This run uses the IHP SG13G2 PDK with a modified .lib file. The gates' delay, capacitance and power values were changed, so the results differ from those of the original IHP SG13G2. The other PDK files (.lef, .gds, wire RC) are unchanged.

[config.mk]
export PLATFORM = ihp-sg13g2
export DESIGN_NAME = ponteh_gate
export DESIGN_NICKNAME = d
export VERILOG_FILES = /design/src/rtl/ponteh_gate.sv
export SDC_FILE = /design/constraint.sdc
export NUM_CORES = 1
export LEC_CHECK = 0
export BUFFER_PORTS_ARGS = -buffer_cell sg13g2_buf_2
export CAP_MARGIN = 40
export CORE_AREA = 18 18 81 84
export DETAILED_ROUTE_END_ITERATION = 7
export DIE_AREA = 0 0 99 102
export GPL_TIMING_DRIVEN = 0
export LIB_FILES = /design/modified/sg13g2_stdcell_typ_1p20V_25C.lib
export SLEW_MARGIN = 5
export SYNTH_ARGS = -nofsm -noshare
export SYNTH_HDL_FRONTEND = slang
export SYNTH_SLANG_ARGS = --single-unit
export TNS_END_PERCENT = 5
[constraint.sdc]
create_clock -name CLK -period 1.4 [get_ports CLK]
set_input_delay 0.07 -clock CLK [delete_from_list [all_inputs] [get_ports CLK]]
set_output_delay 0.07 -clock CLK [all_outputs]
set_load 0.01 [all_outputs]
[src/rtl/ponteh_gate.sv]
// H-bridge gate driver with synchronised direction requests, programmable dead time
// between any gate change, and a latched fault on illegal (both-direction) requests.
module ponteh_gate (
  input  logic       CLK,
  input  logic       RST_N,
  input  logic       SH,
  input  logic       SA,
  input  logic [3:0] DT,
  input  logic       FLT_CLR,
  output logic       Q1,
  output logic       Q2,
  output logic       Q3,
  output logic       Q4,
  output logic       FAULT,
  output logic       BUSY
);

  typedef enum logic [2:0] {
    S_OFF   = 3'd0,
    S_DEAD  = 3'd1,
    S_FWD   = 3'd2,
    S_REV   = 3'd3,
    S_FAULT = 3'd4
  } state_t;

  state_t     state;
  state_t     state_nxt;
  state_t     cmd_state;
  logic [3:0] cnt;
  logic [3:0] cnt_nxt;
  logic [3:0] dt_load;
  logic       sh_p0, sh_p1;
  logic       sa_p0, sa_p1;
  logic       cmd_off;
  logic       cmd_bad;

  // Stage p0/p1: two-flop synchronisers for the asynchronous direction requests
  always_ff @(posedge CLK or negedge RST_N) begin
    if (!RST_N) begin
      sh_p0 <= 1'b0;
      sh_p1 <= 1'b0;
      sa_p0 <= 1'b0;
      sa_p1 <= 1'b0;
    end else begin
      sh_p0 <= SH;
      sh_p1 <= sh_p0;
      sa_p0 <= SA;
      sa_p1 <= sa_p0;
    end
  end

  assign cmd_off = !sh_p1 && !sa_p1;
  assign cmd_bad = sh_p1 && sa_p1;
  assign dt_load = (DT == 4'd0) ? 4'd1 : DT;

  always_comb begin
    cmd_state = S_OFF;
    if (sh_p1 && !sa_p1) cmd_state = S_FWD;
    else if (!sh_p1 && sa_p1) cmd_state = S_REV;
  end

  // Stage p2: control FSM; an illegal request outranks every other transition
  always_comb begin
    state_nxt = state;
    cnt_nxt   = cnt;
    if (cmd_bad && state != S_FAULT) begin
      state_nxt = S_FAULT;
      cnt_nxt   = 4'd0;
    end else begin
      case (state)
        S_OFF: begin
          if (!cmd_off) begin
            state_nxt = S_DEAD;
            cnt_nxt   = dt_load;
          end
        end
        S_FWD, S_REV: begin
          if (cmd_state != state) begin
            state_nxt = S_DEAD;
            cnt_nxt   = dt_load;
          end
        end
        S_DEAD: begin
          // Target follows the live command; only the counter decides when to leave
          if (cnt <= 4'd1) begin
            state_nxt = cmd_state;
            cnt_nxt   = 4'd0;
          end else begin
            cnt_nxt = cnt - 4'd1;
          end
        end
        S_FAULT: begin
          if (FLT_CLR && cmd_off) state_nxt = S_OFF;
        end
        default: begin
          state_nxt = S_OFF;
          cnt_nxt   = 4'd0;
        end
      endcase
    end
  end

  always_ff @(posedge CLK or negedge RST_N) begin
    if (!RST_N) begin
      state <= S_OFF;
      cnt   <= 4'd0;
    end else begin
      state <= state_nxt;
      cnt   <= cnt_nxt;
    end
  end

  // Moore decode straight from the state register, so reset clears gates at once
  always_comb begin
    Q1    = 1'b0;
    Q2    = 1'b0;
    Q3    = 1'b0;
    Q4    = 1'b0;
    FAULT = 1'b0;
    BUSY  = 1'b0;
    case (state)
      S_FWD: begin
        Q1 = 1'b1;
        Q4 = 1'b1;
      end
      S_REV: begin
        Q2 = 1'b1;
        Q3 = 1'b1;
      end
      S_DEAD:  BUSY  = 1'b1;
      S_FAULT: FAULT = 1'b1;
      default: ;
    endcase
  end

endmodule

[ihp-sg13g2_excerpts/config.mk]
# From ihp-sg13g2/config.mk (excerpt)
# The design's config.mk overrides what is set with ?=.
export DONT_USE_CELLS += \
sg13g2_lgcp_1 \
sg13g2_sighold \
sg13g2_slgcp_1 \
sg13g2_dfrbp_2
export CORE_MARGIN ?= 17.5
export PLACE_DENSITY ?= 0.65
export MIN_ROUTING_LAYER    ?= Metal2
export MAX_ROUTING_LAYER    ?= Metal5
[ihp-sg13g2_excerpts/tech.lef]
# From ihp-sg13g2/lef/sg13g2_tech.lef (excerpt)
LAYER Metal1
  TYPE ROUTING ;
  DIRECTION HORIZONTAL ;
  PITCH 0.42 ;
  WIDTH 0.16 ;
END Metal1
LAYER Metal2
  TYPE ROUTING ;
  DIRECTION VERTICAL ;
  PITCH 0.48 ;
  WIDTH 0.20 ;
END Metal2
LAYER Metal3
  TYPE ROUTING ;
  DIRECTION HORIZONTAL ;
  PITCH 0.42 ;
  WIDTH 0.20 ;
END Metal3
LAYER Metal4
  TYPE ROUTING ;
  DIRECTION VERTICAL ;
  PITCH 0.48 ;
  WIDTH 0.20 ;
END Metal4
LAYER Metal5
  TYPE ROUTING ;
  DIRECTION HORIZONTAL ;
  PITCH 0.42 ;
  WIDTH 0.20 ;
END Metal5
# From ihp-sg13g2/lef/sg13g2_stdcell.lef (excerpt)
SITE CoreSite
  CLASS CORE ;
  SIZE 0.48 BY 3.78 ;
END CoreSite
[ihp-sg13g2_excerpts/setRC.tcl]
# From ihp-sg13g2/setRC.tcl (excerpt)
# kohm/um and pF/um, for estimates until the routed wires are extracted.
set_layer_rc -layer Metal2 -resistance 2.53519E-03 -capacitance 1.69121E-04
set_layer_rc -layer Metal3 -resistance 1.54329E-03 -capacitance 1.82832E-04
set_layer_rc -layer Metal4 -resistance 6.31424E-04 -capacitance 1.66454E-04
set_layer_rc -layer Metal5 -resistance 6.84051E-04 -capacitance 8.57431E-05
set_wire_rc -signal -resistance 2.07259E-03 -capacitance 1.73072E-04
set_wire_rc -clock -resistance 2.48603E-03 -capacitance 1.44812E-04
[ihp-sg13g2_excerpts/modified/cells.lib]
/* modified .lib: these are not the original PDK's values */
/* An excerpt, not the whole library; the values are the modified ones that the flow read. Cells:
   for some kinds of gate, the type with the most total area after synthesis of run 1. Some cells of
   the worst setup path after synthesis of run 1 are included. Some of that path's arcs have their
   delay table, with only the index points near the path's slews and loads. Of an arc's conditions,
   only those that set its delay on the path are kept. Further tables are examples, with their first
   few index points only. Everything else is left out. */
/* /design/modified/sg13g2_stdcell_typ_1p20V_25C.lib (modified) */
library (sg13g2_stdcell_typ_1p20V_25C) {
  delay_model : table_lookup;
  capacitive_load_unit (1,pf);
  leakage_power_unit : "1pW";
  time_unit : "1ns";
  voltage_unit : "1V";
  input_threshold_pct_fall : 50;
  input_threshold_pct_rise : 50;
  nom_voltage : 1.2;
  output_threshold_pct_fall : 50;
  output_threshold_pct_rise : 50;
  slew_lower_threshold_pct_fall : 20;
  slew_lower_threshold_pct_rise : 20;
  slew_upper_threshold_pct_fall : 80;
  slew_upper_threshold_pct_rise : 80;
  power_lut_template (POWER_7x7ds1) {
    variable_1 : input_transition_time;
    variable_2 : total_output_net_capacitance;
  }
  lu_table_template (TIMING_DELAY_7x7ds1) {
    variable_1 : input_net_transition;
    variable_2 : total_output_net_capacitance;
  }
  power_lut_template (passive_POWER_7x1ds1) {
    variable_1 : input_transition_time;
  }
  cell (sg13g2_a21o_2) {
    area : 14.5152;
    pin (X) {
      direction : "output";
      function : "((A1*A2)+B1)";
      timing () {
        related_pin : "A2";
        timing_sense : positive_unate;
        timing_type : combinational;
        when : "!B1";
        cell_fall (TIMING_DELAY_7x7ds1) {
          index_1 ("0.0186, 0.0966, 0.174");
          index_2 ("0.001, 0.0468, 0.078");
          values ( \
            "0.133227, 0.215275, 0.2549", \
            "0.16721, 0.24932, 0.289214", \
            "0.192838, 0.276323, 0.316331" \
          );
        }
      }
    }
    pin (A1) {
      direction : "input";
      capacitance : 0.0041162;
      rise_capacitance : 0.00406779;
      fall_capacitance : 0.00416462;
    }
    pin (A2) {
      direction : "input";
      capacitance : 0.00410718;
      rise_capacitance : 0.00414562;
      fall_capacitance : 0.00406874;
    }
    pin (B1) {
      direction : "input";
      capacitance : 0.00390291;
      rise_capacitance : 0.00396928;
      fall_capacitance : 0.00383654;
    }
  }
  cell (sg13g2_a21oi_1) {
    area : 9.072;
    cell_leakage_power : 113.332;
    pin (Y) {
      direction : "output";
      function : "!((A1*A2)+B1)";
      timing () {
        related_pin : "B1";
        timing_sense : negative_unate;
        timing_type : combinational;
        when : "(A1 * !A2)";
        cell_rise (TIMING_DELAY_7x7ds1) {
          index_1 ("0.0186, 0.0966");
          index_2 ("0.001, 0.0234, 0.039");
          values ( \
            "0.0469069, 0.188555, 0.284568", \
            "0.0757627, 0.225906, 0.322182" \
          );
        }
      }
    }
    pin (A1) {
      direction : "input";
      capacitance : 0.00427977;
      rise_capacitance : 0.00424001;
      fall_capacitance : 0.00431953;
    }
    pin (A2) {
      direction : "input";
      capacitance : 0.00433028;
      rise_capacitance : 0.00439606;
      fall_capacitance : 0.00426449;
    }
    pin (B1) {
      direction : "input";
      capacitance : 0.00408717;
      rise_capacitance : 0.0041873;
      fall_capacitance : 0.00398706;
    }
  }
  cell (sg13g2_a221oi_1) {
    area : 14.5152;
    pin (Y) {
      direction : "output";
      function : "!((A1*A2)+(B1*B2)+C1)";
      timing () {
        related_pin : "A2";
        timing_sense : negative_unate;
        timing_type : combinational;
        when : "(A1 * !B1 * !B2 * !C1)";
        cell_fall (TIMING_DELAY_7x7ds1) {
          index_1 ("0.0186, 0.0966, 0.174");
          index_2 ("0.001, 0.0234");
          values ( \
            "0.0585148, 0.164634", \
            "0.093697, 0.204221", \
            "0.118798, 0.23964" \
          );
        }
      }
    }
    pin (A1) {
      direction : "input";
      capacitance : 0.0042125;
      rise_capacitance : 0.00417657;
      fall_capacitance : 0.00424843;
    }
    pin (A2) {
      direction : "input";
      capacitance : 0.00426351;
      rise_capacitance : 0.00433208;
      fall_capacitance : 0.00419495;
    }
    pin (B1) {
      direction : "input";
      capacitance : 0.00415283;
      rise_capacitance : 0.00414102;
      fall_capacitance : 0.00416465;
    }
    pin (B2) {
      direction : "input";
      capacitance : 0.00428924;
      rise_capacitance : 0.00438106;
      fall_capacitance : 0.00419743;
    }
    pin (C1) {
      direction : "input";
      capacitance : 0.00405538;
      rise_capacitance : 0.00416539;
      fall_capacitance : 0.00394537;
    }
  }
  cell (sg13g2_and2_1) {
    area : 9.072;
    cell_leakage_power : 130.73;
    pin (X) {
      direction : "output";
      function : "(A*B)";
      timing () {
        related_pin : "A";
        timing_sense : positive_unate;
        timing_type : combinational;
        cell_rise (TIMING_DELAY_7x7ds1) {
          index_1 ("0.0186, 0.0966");
          index_2 ("0.001, 0.0234");
          values ( \
            "0.0629826, 0.128328", \
            "0.0935628, 0.159833" \
          );
        }
      }
    }
    pin (A) {
      direction : "input";
      capacitance : 0.00266969;
      rise_capacitance : 0.00267159;
      fall_capacitance : 0.00266778;
    }
    pin (B) {
      direction : "input";
      capacitance : 0.00266293;
      rise_capacitance : 0.00271897;
      fall_capacitance : 0.00260688;
    }
  }
  cell (sg13g2_buf_1) {
    area : 7.2576;
    cell_leakage_power : 107.007;
    pin (X) {
      direction : "output";
      function : "A";
      timing () {
        related_pin : "A";
        timing_sense : positive_unate;
        timing_type : combinational;
        cell_rise (TIMING_DELAY_7x7ds1) {
          index_1 ("0.0186, 0.0966, 0.174");
          index_2 ("0.001, 0.0234");
          values ( \
            "0.0462218, 0.107243", \
            "0.0771661, 0.138782", \
            "0.0965228, 0.158824" \
          );
        }
      }
    }
    pin (A) {
      direction : "input";
      capacitance : 0.002535;
      rise_capacitance : 0.00256786;
      fall_capacitance : 0.00250214;
    }
  }
  cell (sg13g2_dfrbpq_1) {
    area : 48.9888;
    cell_leakage_power : 510.516;
    pin (Q) {
      direction : "output";
      function : "IQ";
      timing () {
        related_pin : "CLK";
        timing_sense : non_unate;
        timing_type : rising_edge;
        cell_fall (TIMING_DELAY_7x7ds1) {
          index_1 ("0.0186, 0.0966, 0.174");
          index_2 ("0.0234, 0.039");
          values ( \
            "0.161021, 0.187673", \
            "0.190077, 0.216834", \
            "0.209522, 0.236251" \
          );
        }
      }
    }
    pin (CLK) {
      direction : "input";
      capacitance : 0.00351749;
      rise_capacitance : 0.00377107;
      fall_capacitance : 0.00322165;
      internal_power () {
        rise_power (passive_POWER_7x1ds1) {
          index_1 ("0.0186, 0.0966");
          values ( \
            "0.0145818, 0.0140719" \
          );
        }
      }
    }
    pin (D) {
      direction : "input";
      capacitance : 0.00180292;
      rise_capacitance : 0.0017901;
      fall_capacitance : 0.00181574;
    }
    pin (RESET_B) {
      direction : "input";
      capacitance : 0.00646006;
      rise_capacitance : 0.00647267;
      fall_capacitance : 0.00644954;
    }
    ff (IQ,IQN) {
      clear : "RESET_B'";
      clocked_on : "CLK";
      next_state : "D";
    }
  }
  cell (sg13g2_inv_1) {
    area : 5.4432;
    cell_leakage_power : 71.1936;
    pin (Y) {
      direction : "output";
      function : "!(A)";
      timing () {
        related_pin : "A";
        timing_sense : negative_unate;
        timing_type : combinational;
        cell_rise (TIMING_DELAY_7x7ds1) {
          index_1 ("0.0186, 0.0966, 0.174");
          index_2 ("0.001, 0.0234, 0.039");
          values ( \
            "0.0133671, 0.055183, 0.0832891", \
            "0.0258917, 0.0827964, 0.112022", \
            "0.0321485, 0.10467, 0.137304" \
          );
        }
      }
    }
    pin (A) {
      direction : "input";
      capacitance : 0.00312552;
      rise_capacitance : 0.00318193;
      fall_capacitance : 0.00306912;
    }
  }
  cell (sg13g2_mux2_1) {
    area : 18.144;
    cell_leakage_power : 327.631;
    pin (X) {
      direction : "output";
      function : "(!S*A0)+(S*A1)";
      timing () {
        related_pin : "A0";
        timing_sense : positive_unate;
        timing_type : combinational;
        cell_rise (TIMING_DELAY_7x7ds1) {
          index_1 ("0.0186, 0.0966, 0.174");
          index_2 ("0.001, 0.0234, 0.039");
          values ( \
            "0.0575442, 0.108982, 0.141314", \
            "0.0834113, 0.135091, 0.167494", \
            "0.101014, 0.153344, 0.185851" \
          );
        }
      }
    }
    pin (A0) {
      direction : "input";
      capacitance : 0.00286397;
      rise_capacitance : 0.0029077;
      fall_capacitance : 0.00282022;
    }
    pin (A1) {
      direction : "input";
      capacitance : 0.00297115;
      rise_capacitance : 0.00301471;
      fall_capacitance : 0.00292759;
    }
    pin (S) {
      direction : "input";
      capacitance : 0.00520182;
      rise_capacitance : 0.00524949;
      fall_capacitance : 0.00515415;
    }
  }
  cell (sg13g2_nand2b_1) {
    area : 9.072;
    cell_leakage_power : 117.042;
    pin (Y) {
      direction : "output";
      function : "!(!A_N*B)";
      timing () {
        related_pin : "A_N";
        timing_sense : positive_unate;
        timing_type : combinational;
        cell_rise (TIMING_DELAY_7x7ds1) {
          index_1 ("0.0186, 0.0966");
          index_2 ("0.001, 0.0234");
          values ( \
            "0.041151, 0.0928748", \
            "0.0674985, 0.119673" \
          );
        }
      }
    }
    pin (A_N) {
      direction : "input";
      capacitance : 0.00320632;
      rise_capacitance : 0.0032491;
      fall_capacitance : 0.00316353;
    }
    pin (B) {
      direction : "input";
      capacitance : 0.00432628;
      rise_capacitance : 0.00449551;
      fall_capacitance : 0.00415707;
    }
  }
  cell (sg13g2_nor2_1) {
    area : 7.2576;
    cell_leakage_power : 57.2172;
    pin (Y) {
      direction : "output";
      function : "!(A+B)";
      internal_power () {
        related_pin : "B";
        rise_power (POWER_7x7ds1) {
          index_1 ("0.0186, 0.0966");
          index_2 ("0.001, 0.0234");
          values ( \
            "0.00154586, 0.001835", \
            "0.00148813, 0.00165971" \
          );
        }
      }
    }
    pin (A) {
      direction : "input";
      capacitance : 0.0031319;
      rise_capacitance : 0.00310255;
      fall_capacitance : 0.00316126;
    }
    pin (B) {
      direction : "input";
      capacitance : 0.00300663;
      rise_capacitance : 0.00308255;
      fall_capacitance : 0.0029307;
    }
  }
  cell (sg13g2_nor3_2) {
    area : 16.3296;
    pin (Y) {
      direction : "output";
      function : "!(A+B+C)";
      timing () {
        related_pin : "B";
        timing_sense : negative_unate;
        timing_type : combinational;
        cell_rise (TIMING_DELAY_7x7ds1) {
          index_1 ("0.0186, 0.0966, 0.174");
          index_2 ("0.001, 0.0468, 0.078");
          values ( \
            "0.0634036, 0.264007, 0.398512", \
            "0.0874587, 0.292518, 0.427554", \
            "0.101729, 0.318182, 0.453475" \
          );
        }
      }
    }
    pin (A) {
      direction : "input";
      capacitance : 0.00593248;
      rise_capacitance : 0.00586473;
      fall_capacitance : 0.00600023;
    }
    pin (B) {
      direction : "input";
      capacitance : 0.00592435;
      rise_capacitance : 0.00592265;
      fall_capacitance : 0.00592604;
    }
    pin (C) {
      direction : "input";
      capacitance : 0.00573901;
      rise_capacitance : 0.00591544;
      fall_capacitance : 0.00556256;
    }
  }
  cell (sg13g2_o21ai_1) {
    area : 9.072;
    cell_leakage_power : 130.439;
    pin (Y) {
      direction : "output";
      function : "!((A1+A2)*B1)";
      timing () {
        related_pin : "A1";
        timing_sense : negative_unate;
        timing_type : combinational;
        cell_rise (TIMING_DELAY_7x7ds1) {
          index_1 ("0.0186, 0.0966");
          index_2 ("0.001, 0.0234, 0.039");
          values ( \
            "0.0461206, 0.154303, 0.228379", \
            "0.0657903, 0.176662, 0.250934" \
          );
        }
      }
      internal_power () {
        related_pin : "B1";
        rise_power (POWER_7x7ds1) {
          index_1 ("0.0186, 0.0966");
          index_2 ("0.001, 0.0234, 0.039");
          values ( \
            "0.00146722, 0.00191215, 0.00190555", \
            "0.00133435, 0.00170767, 0.00174143" \
          );
        }
      }
    }
    pin (A1) {
      direction : "input";
      capacitance : 0.00333783;
      rise_capacitance : 0.00342954;
      fall_capacitance : 0.00324613;
    }
    pin (A2) {
      direction : "input";
      capacitance : 0.00330719;
      rise_capacitance : 0.00349226;
      fall_capacitance : 0.00312212;
    }
    pin (B1) {
      direction : "input";
      capacitance : 0.00317753;
      rise_capacitance : 0.00326662;
      fall_capacitance : 0.00308844;
    }
  }
  cell (sg13g2_or2_1) {
    area : 9.072;
    cell_leakage_power : 139.023;
    pin (X) {
      direction : "output";
      function : "(A+B)";
      timing () {
        related_pin : "A";
        timing_sense : positive_unate;
        timing_type : combinational;
        cell_rise (TIMING_DELAY_7x7ds1) {
          index_1 ("0.0186, 0.0966, 0.174");
          index_2 ("0.001, 0.0234, 0.039");
          values ( \
            "0.0445297, 0.0966494, 0.130961", \
            "0.073889, 0.126422, 0.160776", \
            "0.0928226, 0.146043, 0.180364" \
          );
        }
      }
    }
    pin (A) {
      direction : "input";
      capacitance : 0.00254281;
      rise_capacitance : 0.00253308;
      fall_capacitance : 0.00255254;
    }
    pin (B) {
      direction : "input";
      capacitance : 0.00236603;
      rise_capacitance : 0.00241943;
      fall_capacitance : 0.00231263;
    }
  }
}
Results with the modified .lib:
**Word-level counts from Yosys, hierarchy flattened**

Cells that the tools add are included.

- Bits in registers: 11
- Bits in latches: 0
- RAM bits: 0
- Memory bits (read-only): 0
- Bits of input ports: 9
- Output and inout port bits: 6
- Logic and storage cells: 50
- Memories: 0

- Add/sub/neg operators: 1
- Multiply operators: 0
- Divide/modulo/power cells: 0
- Order comparisons: 1
- Equal/unequal tests: 11
- Shift-type cells: 0
- Mux-type cells: 18
- Bitwise logic cells: 0
- Reductions and logical operators: 13

Operators with widths:

| operator | number |
|---|---|
| 4-bit two-way mux | 5 |
| 4-bit case mux with 4 select lines | 1 |
| 3-bit two-way mux | 5 |
| 3-bit != test, second input constant | 5 |
| 3-bit case mux with 4 select lines | 1 |
| 3-bit by 2-bit equality test with 1-bit output, second input constant | 2 |
| 1-bit logical AND | 6 |
| 4-bit by 1-bit less-or-equal comparator with 1-bit output, second input constant | 1 |
| 4-bit zero test | 1 |
| 1-bit two-way mux | 4 |
| 2-bit two-way mux | 2 |
| 4-bit AND reduction | 1 |
| 4-bit by 1-bit subtractor with 4-bit output, second input constant | 1 |
| 3-bit by 1-bit equality test with 1-bit output, second input constant | 1 |
| 3-bit equality test, second input constant | 1 |
| 3-bit zero test | 1 |
| 3-bit != test | 1 |
| 3-bit AND reduction | 1 |
| 1-bit zero test | 2 |
| 2-bit != test, second input constant | 1 |
| 2-bit OR reduction | 1 |

**Logic depth before layout (Yosys ltp)**

Gate-level depths: netlist of run 1.

- Word-level depth: 8
- Gate-level depth with buffers: 6
- Mapped depth without buffers: 5

**Worst setup path after synthesis of run 1**

OpenSTA, ideal clock, no wires.

- Kind: register to register
- Start: reg sa_p1
- End: reg cnt[0]
- Setup time: 0.099 ns
- Data arrival time: 0.699 ns
- Data required time: 1.301 ns
- Slack: 0.602 ns
- Cell stages (with the launch flop): 5
- Buffers on the path: 0
- Period minus slack after synthesis: 0.798 ns
- Path through: dfrbpq_1 a21o_2 nor3_2 a221oi_1 a21oi_1

- Cells in the longest elaborated chain, start to end: 6
- Elaborated cells on any way between the ends: 14
- Classes of those cells: eq/ne (4); mux (3); reduce/logical (7)

RTL lines:

| element | line | RTL |
|---|---|---|
| from (decl) | 33 | `logic sa_p0, sa_p1;` |
| from (signal assigned) | 48 | `sa_p1 <= sa_p0;` |
| 1-bit logical AND or 1-bit zero test (tied branches) | 59, 52, 58 |  |
| 2-bit two-way mux or 1-bit logical AND (tied branches) | 59, 58 |  |
| 2-bit two-way mux | 58 | `if (sh_p1 && !sa_p1) cmd_state = S_FWD;` |
| 3-bit != test | 78 | `if (cmd_state != state) begin` |
| 3-bit != test (no line) | - |  |
| 3-bit AND reduction (no line) | - |  |
| to (signal assigned) | 109 | `cnt <= cnt_nxt;` |
| to (decl) | 29 | `logic [3:0] cnt;` |

Parallel ways exist; a longest one is shown, timed or not.
A chain may end at the register's enable or synchronous reset.

**Final worst setup path of run 1**

Same ends and word-level chain as after synthesis.

**Use of the excerpt's cells after synthesis of run 1**

Instances and area:

| library cell | number | area of all instances (µm²) |
|---|---|---|
| dfrbpq_1 | 11 | 538.9 |
| o21ai_1 | 8 | 72.6 |
| nor2_1 | 9 | 65.3 |
| nand2b_1 | 6 | 54.4 |
| a21oi_1 | 4 | 36.3 |
| mux2_1 | 2 | 36.3 |
| nor3_2 | 2 | 32.7 |
| a221oi_1 | 2 | 29.0 |
| buf_1 | 3 | 21.8 |
| or2_1 | 2 | 18.1 |
| inv_1 | 3 | 16.3 |
| a21o_2 | 1 | 14.5 |
| and2_1 | 1 | 9.1 |
| types not in the excerpt (5) | 9 | 83.4 |
| all cells | 63 | 1028.7 |

**Cell delays on the worst setup path before layout of run 1**

OpenSTA, ideal clock, no wires.

- Kind: register to register
- Clock arrival at the launching flip-flop: 0.0000 ns

Arc by arc:

| library cell | arc | edge in and out | slew at the input (ns) | fanout | load (pF) | cell delay (ns) |
|---|---|---|---|---|---|---|
| dfrbpq_1 | CLK to Q | rise to fall | 0.0000 | 7 | 0.0238 | 0.1548 |
| a21o_2 | A2 to X | fall to fall | 0.0615 | 4 | 0.0159 | 0.1787 |
| nor3_2 | B to Y | fall to rise | 0.0530 | 5 | 0.0198 | 0.1573 |
| a221oi_1 | A2 to Y | rise to fall | 0.1570 | 1 | 0.0040 | 0.1291 |
| a21oi_1 | B1 to Y | fall to rise | 0.0912 | 1 | 0.0018 | 0.0790 |

- Data arrival time: 0.6990 ns
- Data required time: 1.3014 ns
- Slack: 0.6025 ns

Results with the modified .lib:
==> metrics.txt, run 1 <==
Fin. Hold Viols=0; Slowest cell on crit path=nor3_2; CP delay by family, top=compound AO/OA/AOI/OAI gates; Die Span Y=102 um; Setup CP Type=flop to flop; Synth Warn #=1; RSZ-0062 raised after global routing=false; vias=470; Mapped Area=1030 um2; library cells used by synthesis=18; crit end category=flop; syn avg cell area=16.3 um2; commonest cells after routing, fill and taps aside=buf_2 (17), dfrbpq_1 (11), nor2_1 (9); Worst-path clk slew=around 0.070 ns; largest cells by area after synthesis=dfrbpq_1 (52%), o21ai_1 (7.1%), nor2_1 (6.3%), nand2b_1 (5.3%), a21oi_1 (3.5%); endpoints failing setup=0; critical path's largest stage delay=0.20 ns; Slew HR=90.4%; worst-margin pin slew=0.241 ns; share of layout cells above drive strength 1=25.0%; Post-CTS Setup Bufs=0; io pins=15; run status=completed; CP cell instances=a21o_2, nor3_2, a221oi_1, a21oi_1; Fin Setup TNS=0 ns; max-fanout violation count=0; setup slack at placement=a little over 0.5 ns; Initial DRC Count=45; area share of the leading cell type in the synthesized netlist=52.4%; fmax=between 1000 and 1500 MHz; TritonCTS Buffers=3; TritonCTS clock tree=built; Leak=147 nW; CP arrival=approximately 0.97 ns; critical path required time=between 1 and 1.5 ns; Post-CTS Hold Buffers=2; Root Driver=buf_2; initial antenna violation count=0; max-cap viol count=0; worst hold slack=0.0540 ns; fill count=285; CTS max path bufs=2; maximum vdd drop=~2.5 mV; DRC=0; leading area contributor after synthesis=dfrbpq_1; # diodes=0; crit path time final=0.911 ns; grt total ovfl=0; Tapcells=0; fin util=30.9%; Total Nets Final=94; Pwr Density=about 890 nW/um2; Final Cycle Share=between 60% and 70%; Post-DP Area=approximately 1200 um2; I/O Buffers=14; most common cell after layout, fill and taps aside=buf_2; htree depth=1; number of buffer and inverter stages on the critical path=0; clock sink count=11; # resized after CTS=0; cell area after layout=approximately 1200 um2; Slew Limit Fails=0; Via-to-Cell Ratio=5.60; sequential area share after synthesis=between 50% and 60%; #FFs+latches synth=11; die width=99 um; Metal3 wire len=approximately 790 um; worst-skew pair later-pin latency=between 0.15 and 0.2 ns; Worst setup SP type=flop; antenna viol nets, final=0; floorplan row count=17; Die ar.=a little over 10,000 um2; DR WL/cell=22.1 um; Initial Util=about a quarter; Metal4 Wirelength=22 um; Metal2 WL=1040 um; first-pass GRT wire length=2910 um; Core Area=4010 um2; overall routing resource usage=2.70%; Synth Instances=63; hpwl dp=~1500 um; largest net degree at the start of global routing=9; synthesis-to-finish area growth=20.3%; Clock Skew=0.00128 ns; GP Congestion=0.455; reg-to-reg slack, setup=a little under 0.5 ns; DR pass1 iterations=4; Total Wirelength=roughly 1900 um; post-synthesis net count=slightly above 70; hold crit path type=input pin to flop; crit path max fanout=7; number of global-route vias before repair=484; Setup WS post-layout=0.489 ns
==> per-stage QoR <==
step | cells | total power, mW
after CTS | 84 | 1.10
after global placement | 77 | 0.952
after floorplan | 63 | 0.890
after detailed placement | 78 | 0.963
final | 84 | 1.10
after global routing | 84 | 1.15
==> layer usage <==
layer,share of wire (%),vias to the layer above,global-route usage (%)
Metal1,-,267,-
Metal2,56,199,7.19
Metal3,43,4,3.94
Metal4,1.2,0,0
Metal5,0,-,0
==> final timing paths <==
path	from	end	cells after the start
worst min register to register	sa_p0$_DFF_PN0_	sa_p1$_DFF_PN0_	0
min in group asynchronous	RST_N	sh_p1$_DFF_PN0_	1
max in group asynchronous	RST_N	sa_p0$_DFF_PN0_	2
worst max register to register	sa_p1$_DFF_PN0_	cnt[0]$_DFFE_PN0P_	4
worst max-delay path	sa_p1$_DFF_PN0_	cnt[0]$_DFFE_PN0P_	4
worst min-delay path	DT[3]	cnt[3]$_DFFE_PN0P_	3
==> Yosys cell counts (all sizes together) <==
cell and instances:
dfrbpq 11, nor2 9, o21ai 8, nand2b 6, nor3 5, a21oi 4
buf 3, inv 3, a221oi 2, a22oi 2, mux2 2, nor2b 2
or2 2, a21o 1, and2 1, nand2 1, nand3 1
==> kinds of logic (layout without fill, tap and decap cells) <==
group / Yosys count / count (layout) / share of synthesized area (%)
AOI/OAI and AO/OA: 17 / 17 / 16.9
buffers and inverters: 6 / 27 / 3.70
DFF: 11 / 11 / 52.4
muxes: 2 / 2 / 3.53
and+or+nand+nor: 27 / 27 / 23.5
==> area by class of cell <==
type | count | area (um2) | area share [%]
Sequential cell | 11 | 539 | 43.5
Multi-Input combinational cell | 46 | 452 | 36.5
Timing Repair Buffer | 17 | 167 | 13.5
Clock buffer | 4 | 41.7 | 3.37
Buffer | 3 | 21.8 | 1.76
Inverter | 3 | 16.3 | 1.32
==> registers in the layout (all words and copies together), names as in the netlist <==
name / flops
sh_p1: 1
sa_p0: 1
state: 3
sa_p1: 1
cnt: 4
sh_p0: 1
==> tightest hold or removal path, cell delays in order <==
cell and delay (ns):
buf_2 0.06, nand2_1 0.03, o21ai_1 0.03
==> where the power goes <==
group	switching [mW]	internal, mW	total, mW
sequential	0.0498	0.677	0.727
combinational	0.142	0.0897	0.231
clock	0.0720	0.0671	0.139
total	0.263	0.834	1.10
Power figures use the tool's default switching activity.
==> run 2: changes to the inputs <==
Clock period 1.4 ns to 0.9 ns, I/O delays scaled along.
Results with the modified .lib:
==> run 2 against run 1 <==
Against the previous run:
- power grew 60%
- clock-buffer cell count is the same
- routed wire length grew 9.1%
- setup slack lost 0.45 ns
- clock skew is essentially flat
- sequential power grew 57%
- utilization grew 1.9 points
- via count grew 11%
- first-iteration DRC count grew 40%
==> metrics.txt, run 2 (synthesis gave the netlist of run 1 again) <==
Largest regs=cnt (4), state (3); endpoints failing setup=0; GP Congestion=0.455; overall routing resource usage=under 10%; fill count=285; most common cell after layout, fill and taps aside=buf_2; DRC=0; Die Span Y=102 um; CTS max path bufs=2; crit path time final=0.861 ns; worst hold slack=between 0.02 and 0.03 ns; commonest cells after routing, fill and taps aside=buf_2 (18), buf_1 (11), nor2_1 (9); Pwr Density=1340 nW/um2; fmax=~1200 MHz; initial antenna violation count=0; RSZ-0062 raised after global routing=true; Core Area=around 4000 um2; die width=between 90 and 100 um; io pins=15; critical path's largest stage delay=between 0.15 and 0.2 ns; worst-margin pin slew=0.244 ns; CP cell instances=a21o_2, nor3_2, a221oi_1, a21oi_1; # diodes=0; Top reg by flops=cnt; Finished Layout Cells=92; I/O Buffers=14; Initial DRC Count=63; number of flip-flops in the largest register=4; worst-skew pair later-pin latency=roughly 0.16 ns; crit end category=flop; hold crit path type=input pin to flop; Total Wirelength=2020 um; maximum vdd drop=5.91 mV; Slew HR=90.3%; Final Cycle Share=95.6%; clock sink count=11; first-pass GRT wire length=2910 um; largest net degree at the start of global routing=9; Slew Limit Fails=0; Die ar.=between 10,000 and 15,000 um2; CP arrival=0.92 ns; Root Driver=buf_2; critical path required time=0.96 ns; Inst Count DP=78; Post-DP Area=1160 um2; Slowest cell on crit path=nor3_2; htree depth=1; Worst setup SP type=flop; Setup CP Type=flop to flop; DR WL/cell=22.0 um; grt total ovfl=0; cell area after layout=1310 um2; floorplan row count=17; Worst-path clk slew=0.06 ns; Clock Skew=0.000860 ns; antenna viol nets, final=0; Via-to-Cell Ratio=5.66; number of global-route vias before repair=484; Tot Pwr=between 1.5 and 2 mW; max-cap viol count=0; Leak=144 nW; crit path max fanout=5; DR pass1 iterations=4; share of layout cells above drive strength 1=30.4%; Total Nets Final=102; synthesis-to-finish area growth=27.7%; Initial Util=25.7%; Tapcells=0; TritonCTS Buffers=3; max-fanout violation count=0; vias=521; Fin. Hold Viols=0; run status=completed; TritonCTS clock tree=built; hpwl dp=1510 um
-- run 2: cell types whose count changed in the layout (fill, tap and decap cells not counted), sizes merged --
cell,previous run,this run
buf,22,30
-- run 2: through the flow --
step	setup WS (ns)	utilization, %	setup TNS, ns
2_1_floorplan	0.102	-	0
3_3_place_gp	0.0348	28.8	0
3_5_place_dp	0.00636	29.0	0
4_1_cts	0.00301	31.0	0
5_1_grt	-0.0324	32.8	-0.0414
6_report	0.0394	32.8	0
-- run 2: timing repair --
item | CTS | global route
resized for setup | 3 | 4
hold endpoints to repair | 2 | 0
hold buffers | 2 | 0
setup buffers | 0 | 8
pin swaps | 2 | 3
endpoints found under the setup margin | 1 | 3
-- run 2: worst max-delay path: cells and delay by family (launching register included) --
kind / cells / cell delay (ns)
DFF: 1 / 0.17
and+or+nand+nor: 1 / 0.19
AOI/OAI and AO/OA: 3 / 0.40
-- run 2: worst paths after layout --
path / depth (start not counted) / to / startpoint / slack (ns)
min: 3 / cnt[3]$_DFFE_PN0P_ / DT[3] / 0.03
max reg2reg: 4 / cnt[0]$_DFFE_PN0P_ / sh_p1$_DFF_PN0_ / 0.04
max in group asynchronous: 2 / sa_p0$_DFF_PN0_ / RST_N / 0.55
min in group asynchronous: 1 / sh_p1$_DFF_PN0_ / RST_N / 0.06
min reg2reg: 0 / sa_p1$_DFF_PN0_ / sa_p0$_DFF_PN0_ / 0.16
max: 4 / cnt[0]$_DFFE_PN0P_ / sh_p1$_DFF_PN0_ / 0.04
-- run 2: power breakdown --
part / switching (mW) / total [mW] / internal [mW]
combinational: 0.237 / 0.404 / 0.167
clock: 0.111 / 0.216 / 0.104
sequential: 0.0763 / 1.14 / 1.06
total: 0.425 / 1.76 / 1.33
-- run 2: layout make-up --
cell class | instances | area [um2] | area share, %
plain buffers | 3 | 23.6 | 1.80
flip-flops and latches | 11 | 546 | 41.6
repair buffers | 25 | 225 | 17.1
multi-input cells | 46 | 461 | 35.1
inverters | 3 | 16.3 | 1.24
clock buffers | 4 | 41.7 | 3.18
-- run 2: layer usage --
layer | part of all wire (%) | track usage, % | wire [um]
Metal2 | 57 | 7.19 | 1160
Metal3 | 40 | 3.94 | 811
Metal4 | 2.4 | 0 | 49
Metal5 | 0 | 0 | 0
==> run 3: changes to the inputs <==
Settings changed: HOLD_SLACK_MARGIN set to 0.06.
Results with the modified .lib:
==> run 3 against run 2 <==
Against the previous run:
- design area is 2.5% higher
- clock skew is essentially flat
- setup slack got worse by 0.0030 ns
==> metrics.txt, run 3 (synthesis gave the netlist of run 1 again) <==
reg2reg start=sh_p1$_DFF_PN0_; Worst-path clk slew=0.06 ns; Clock Skew=0.000753 ns; Fin. Hold Viols=0; Worst setup SP type=flop; Tapcells=0; sequential power share=about 65%; cells on worst reg2reg path=4; Die ar.=10,100 um2; io pins=15; Post-DP Area=between 1000 and 1500 um2; clock sink count=11; endpoints failing setup=0; Metal3 wire len=between 800 and 900 um; htree depth=1; Pwr Density=1310 nW/um2; die width=between 90 and 100 um; crit end category=flop; Top reg by flops=cnt; crit path max fanout=5; Comb pwr share=23.2%; cell area after layout=1350 um2; DRC=0; share of layout cells above drive strength 1=29.8%; Initial DRC Count=between 60 and 70; largest net degree at the start of global routing=9; Setup WS post-layout=0.0363 ns; Power Internal=1.34 mW; TritonCTS Buffers=3; vias=519; commonest cells after routing, fill and taps aside=buf_2 (18), buf_1 (11), nor2_1 (9); reg-to-reg slack, setup=0.04 ns; floorplan row count=17; Inst Count DP=78; critical path required time=0.96 ns; critical path's largest stage delay=around 0.19 ns; I/O Buffers=14; DR pass1 iterations=4; CP arrival=between 0.9 and 1 ns; synthesis-to-finish area growth=30.9%; Sw Share=24.1%; Reg-to-Reg End=cnt[0]$_DFFE_PN0P_; Total Wirelength=2030 um; Metal2 WL=1180 um; Hold Path Sink=cnt[2]$_DFFE_PN0P_; antenna viol nets, final=0; overall routing resource usage=2.71%; most common cell after layout, fill and taps aside=buf_2; Tot Pwr=1.76 mW; TritonCTS clock tree=built; crit path time final=0.864 ns; GP Congestion=0.455; initial antenna violation count=0; worst-margin pin slew=approximately 0.24 ns; CTS max path bufs=2; hpwl dp=1510 um; DR WL/cell=21.6 um; HP Start=DT[2]; Slew Limit Fails=0; run status=completed; Die Span Y=a little over 100 um; Leak=143 nW; RSZ-0062 raised after global routing=true; first-pass GRT wire length=2920 um; max-fanout violation count=0; Final Cycle Share=96.0%; Core Area=4010 um2; worst-skew pair later-pin latency=0.16 ns; maximum vdd drop=5.90 mV; Initial Util=25.7%; fmax=between 1000 and 1500 MHz; hold crit path type=input pin to flop; Worst Hold Depth=3; Slew HR=about nine tenths; Slowest cell on crit path=nor3_2; Metal4 Wirelength=39 um; Setup CP Type=flop to flop; Clk pwr share=between 10% and 20%; Largest regs=cnt (4), state (3); Via-to-Cell Ratio=5.52; Finished Layout Cells=94; grt total ovfl=0; Root Driver=buf_2; # diodes=0; fin util=33.6%; number of flip-flops in the largest register=4; Switching Power=0.426 mW; setup slack at placement=0.00636 ns; CP cell instances=a21o_2, nor3_2, a221oi_1, a21oi_1; Total Nets Final=104; number of global-route vias before repair=490; max-cap viol count=0
-- run 3: layout make-up --
| type | instances | area (um2) |
|---|---|---|
| sequential | 11 | 546 |
| timing repair buffer | 27 | 258 |
| fill | 283 | 2660 |
| multi-input combinational | 46 | 461 |
| buffer | 3 | 23.6 |
| clock buffer | 4 | 41.7 |
| inverter | 3 | 16.3 |
-- run 3: worst max-delay path by stage --
stage	startpoint	to	slack, ns	cells after the start
2_1_floorplan	sa_p1$_DFF_PN0_	cnt[0]$_DFFE_PN0P_	0.10	4
3_3_place_gp	sa_p1$_DFF_PN0_	cnt[1]$_DFFE_PN0P_	0.03	5
3_5_place_dp	sa_p1$_DFF_PN0_	cnt[0]$_DFFE_PN0P_	0.006	4
4_1_cts	state[1]$_DFFE_PN0P_	cnt[0]$_DFFE_PN0P_	0.003	4
5_1_grt	sh_p1$_DFF_PN0_	cnt[0]$_DFFE_PN0P_	-0.03	7
6_report	sh_p1$_DFF_PN0_	cnt[0]$_DFFE_PN0P_	0.04	4
-- run 3: power by group through the flow --
stage                     registers, mW  clock network [mW]  logic, mW
after floorplan                    1.13                   0      0.257
after global placement             1.14                   0      0.336
after detailed placement           1.15                   0      0.353
after CTS                          1.13               0.226      0.364
after global routing               1.15               0.243      0.455
final                              1.14               0.216      0.409
-- run 3: layer usage --
metal | vias to the layer above | part of all wire, % | GRT usage [%]
Metal1 | 287 | - | -
Metal3 | 10 | 40 | 3.98
Metal4 | 0 | 1.9 | 0
Metal2 | 222 | 58 | 7.19
Metal5 | - | 0 | 0
-- run 3: metrics by stage --
stage / setup TNS (ns) / hold WS, ns
final: 0 / 0.106
after global routing: -0.0414 / 0.109
after CTS: 0 / 0.0624
after detailed placement: 0 / 0.124
after global placement: 0 / 0.125
after floorplan: 0 / 0.0698
-- run 3: critical path: cells and delay by family, from the launching register on --
| kind | cells | cell delay [ns] |
|---|---|---|
| compound gates | 3 | 0.40 |
| flops | 1 | 0.17 |
| simple gates | 1 | 0.19 |
-- run 3: timing repair --
action                                  4_1_cts  5_1_grt
hold endpoints to repair                      3        3
hold buffers                                  3        1
endpoints found under the setup margin        1        3
setup buffers                                 0        8
pin swaps                                     2        3
gates resized for setup                       3        4
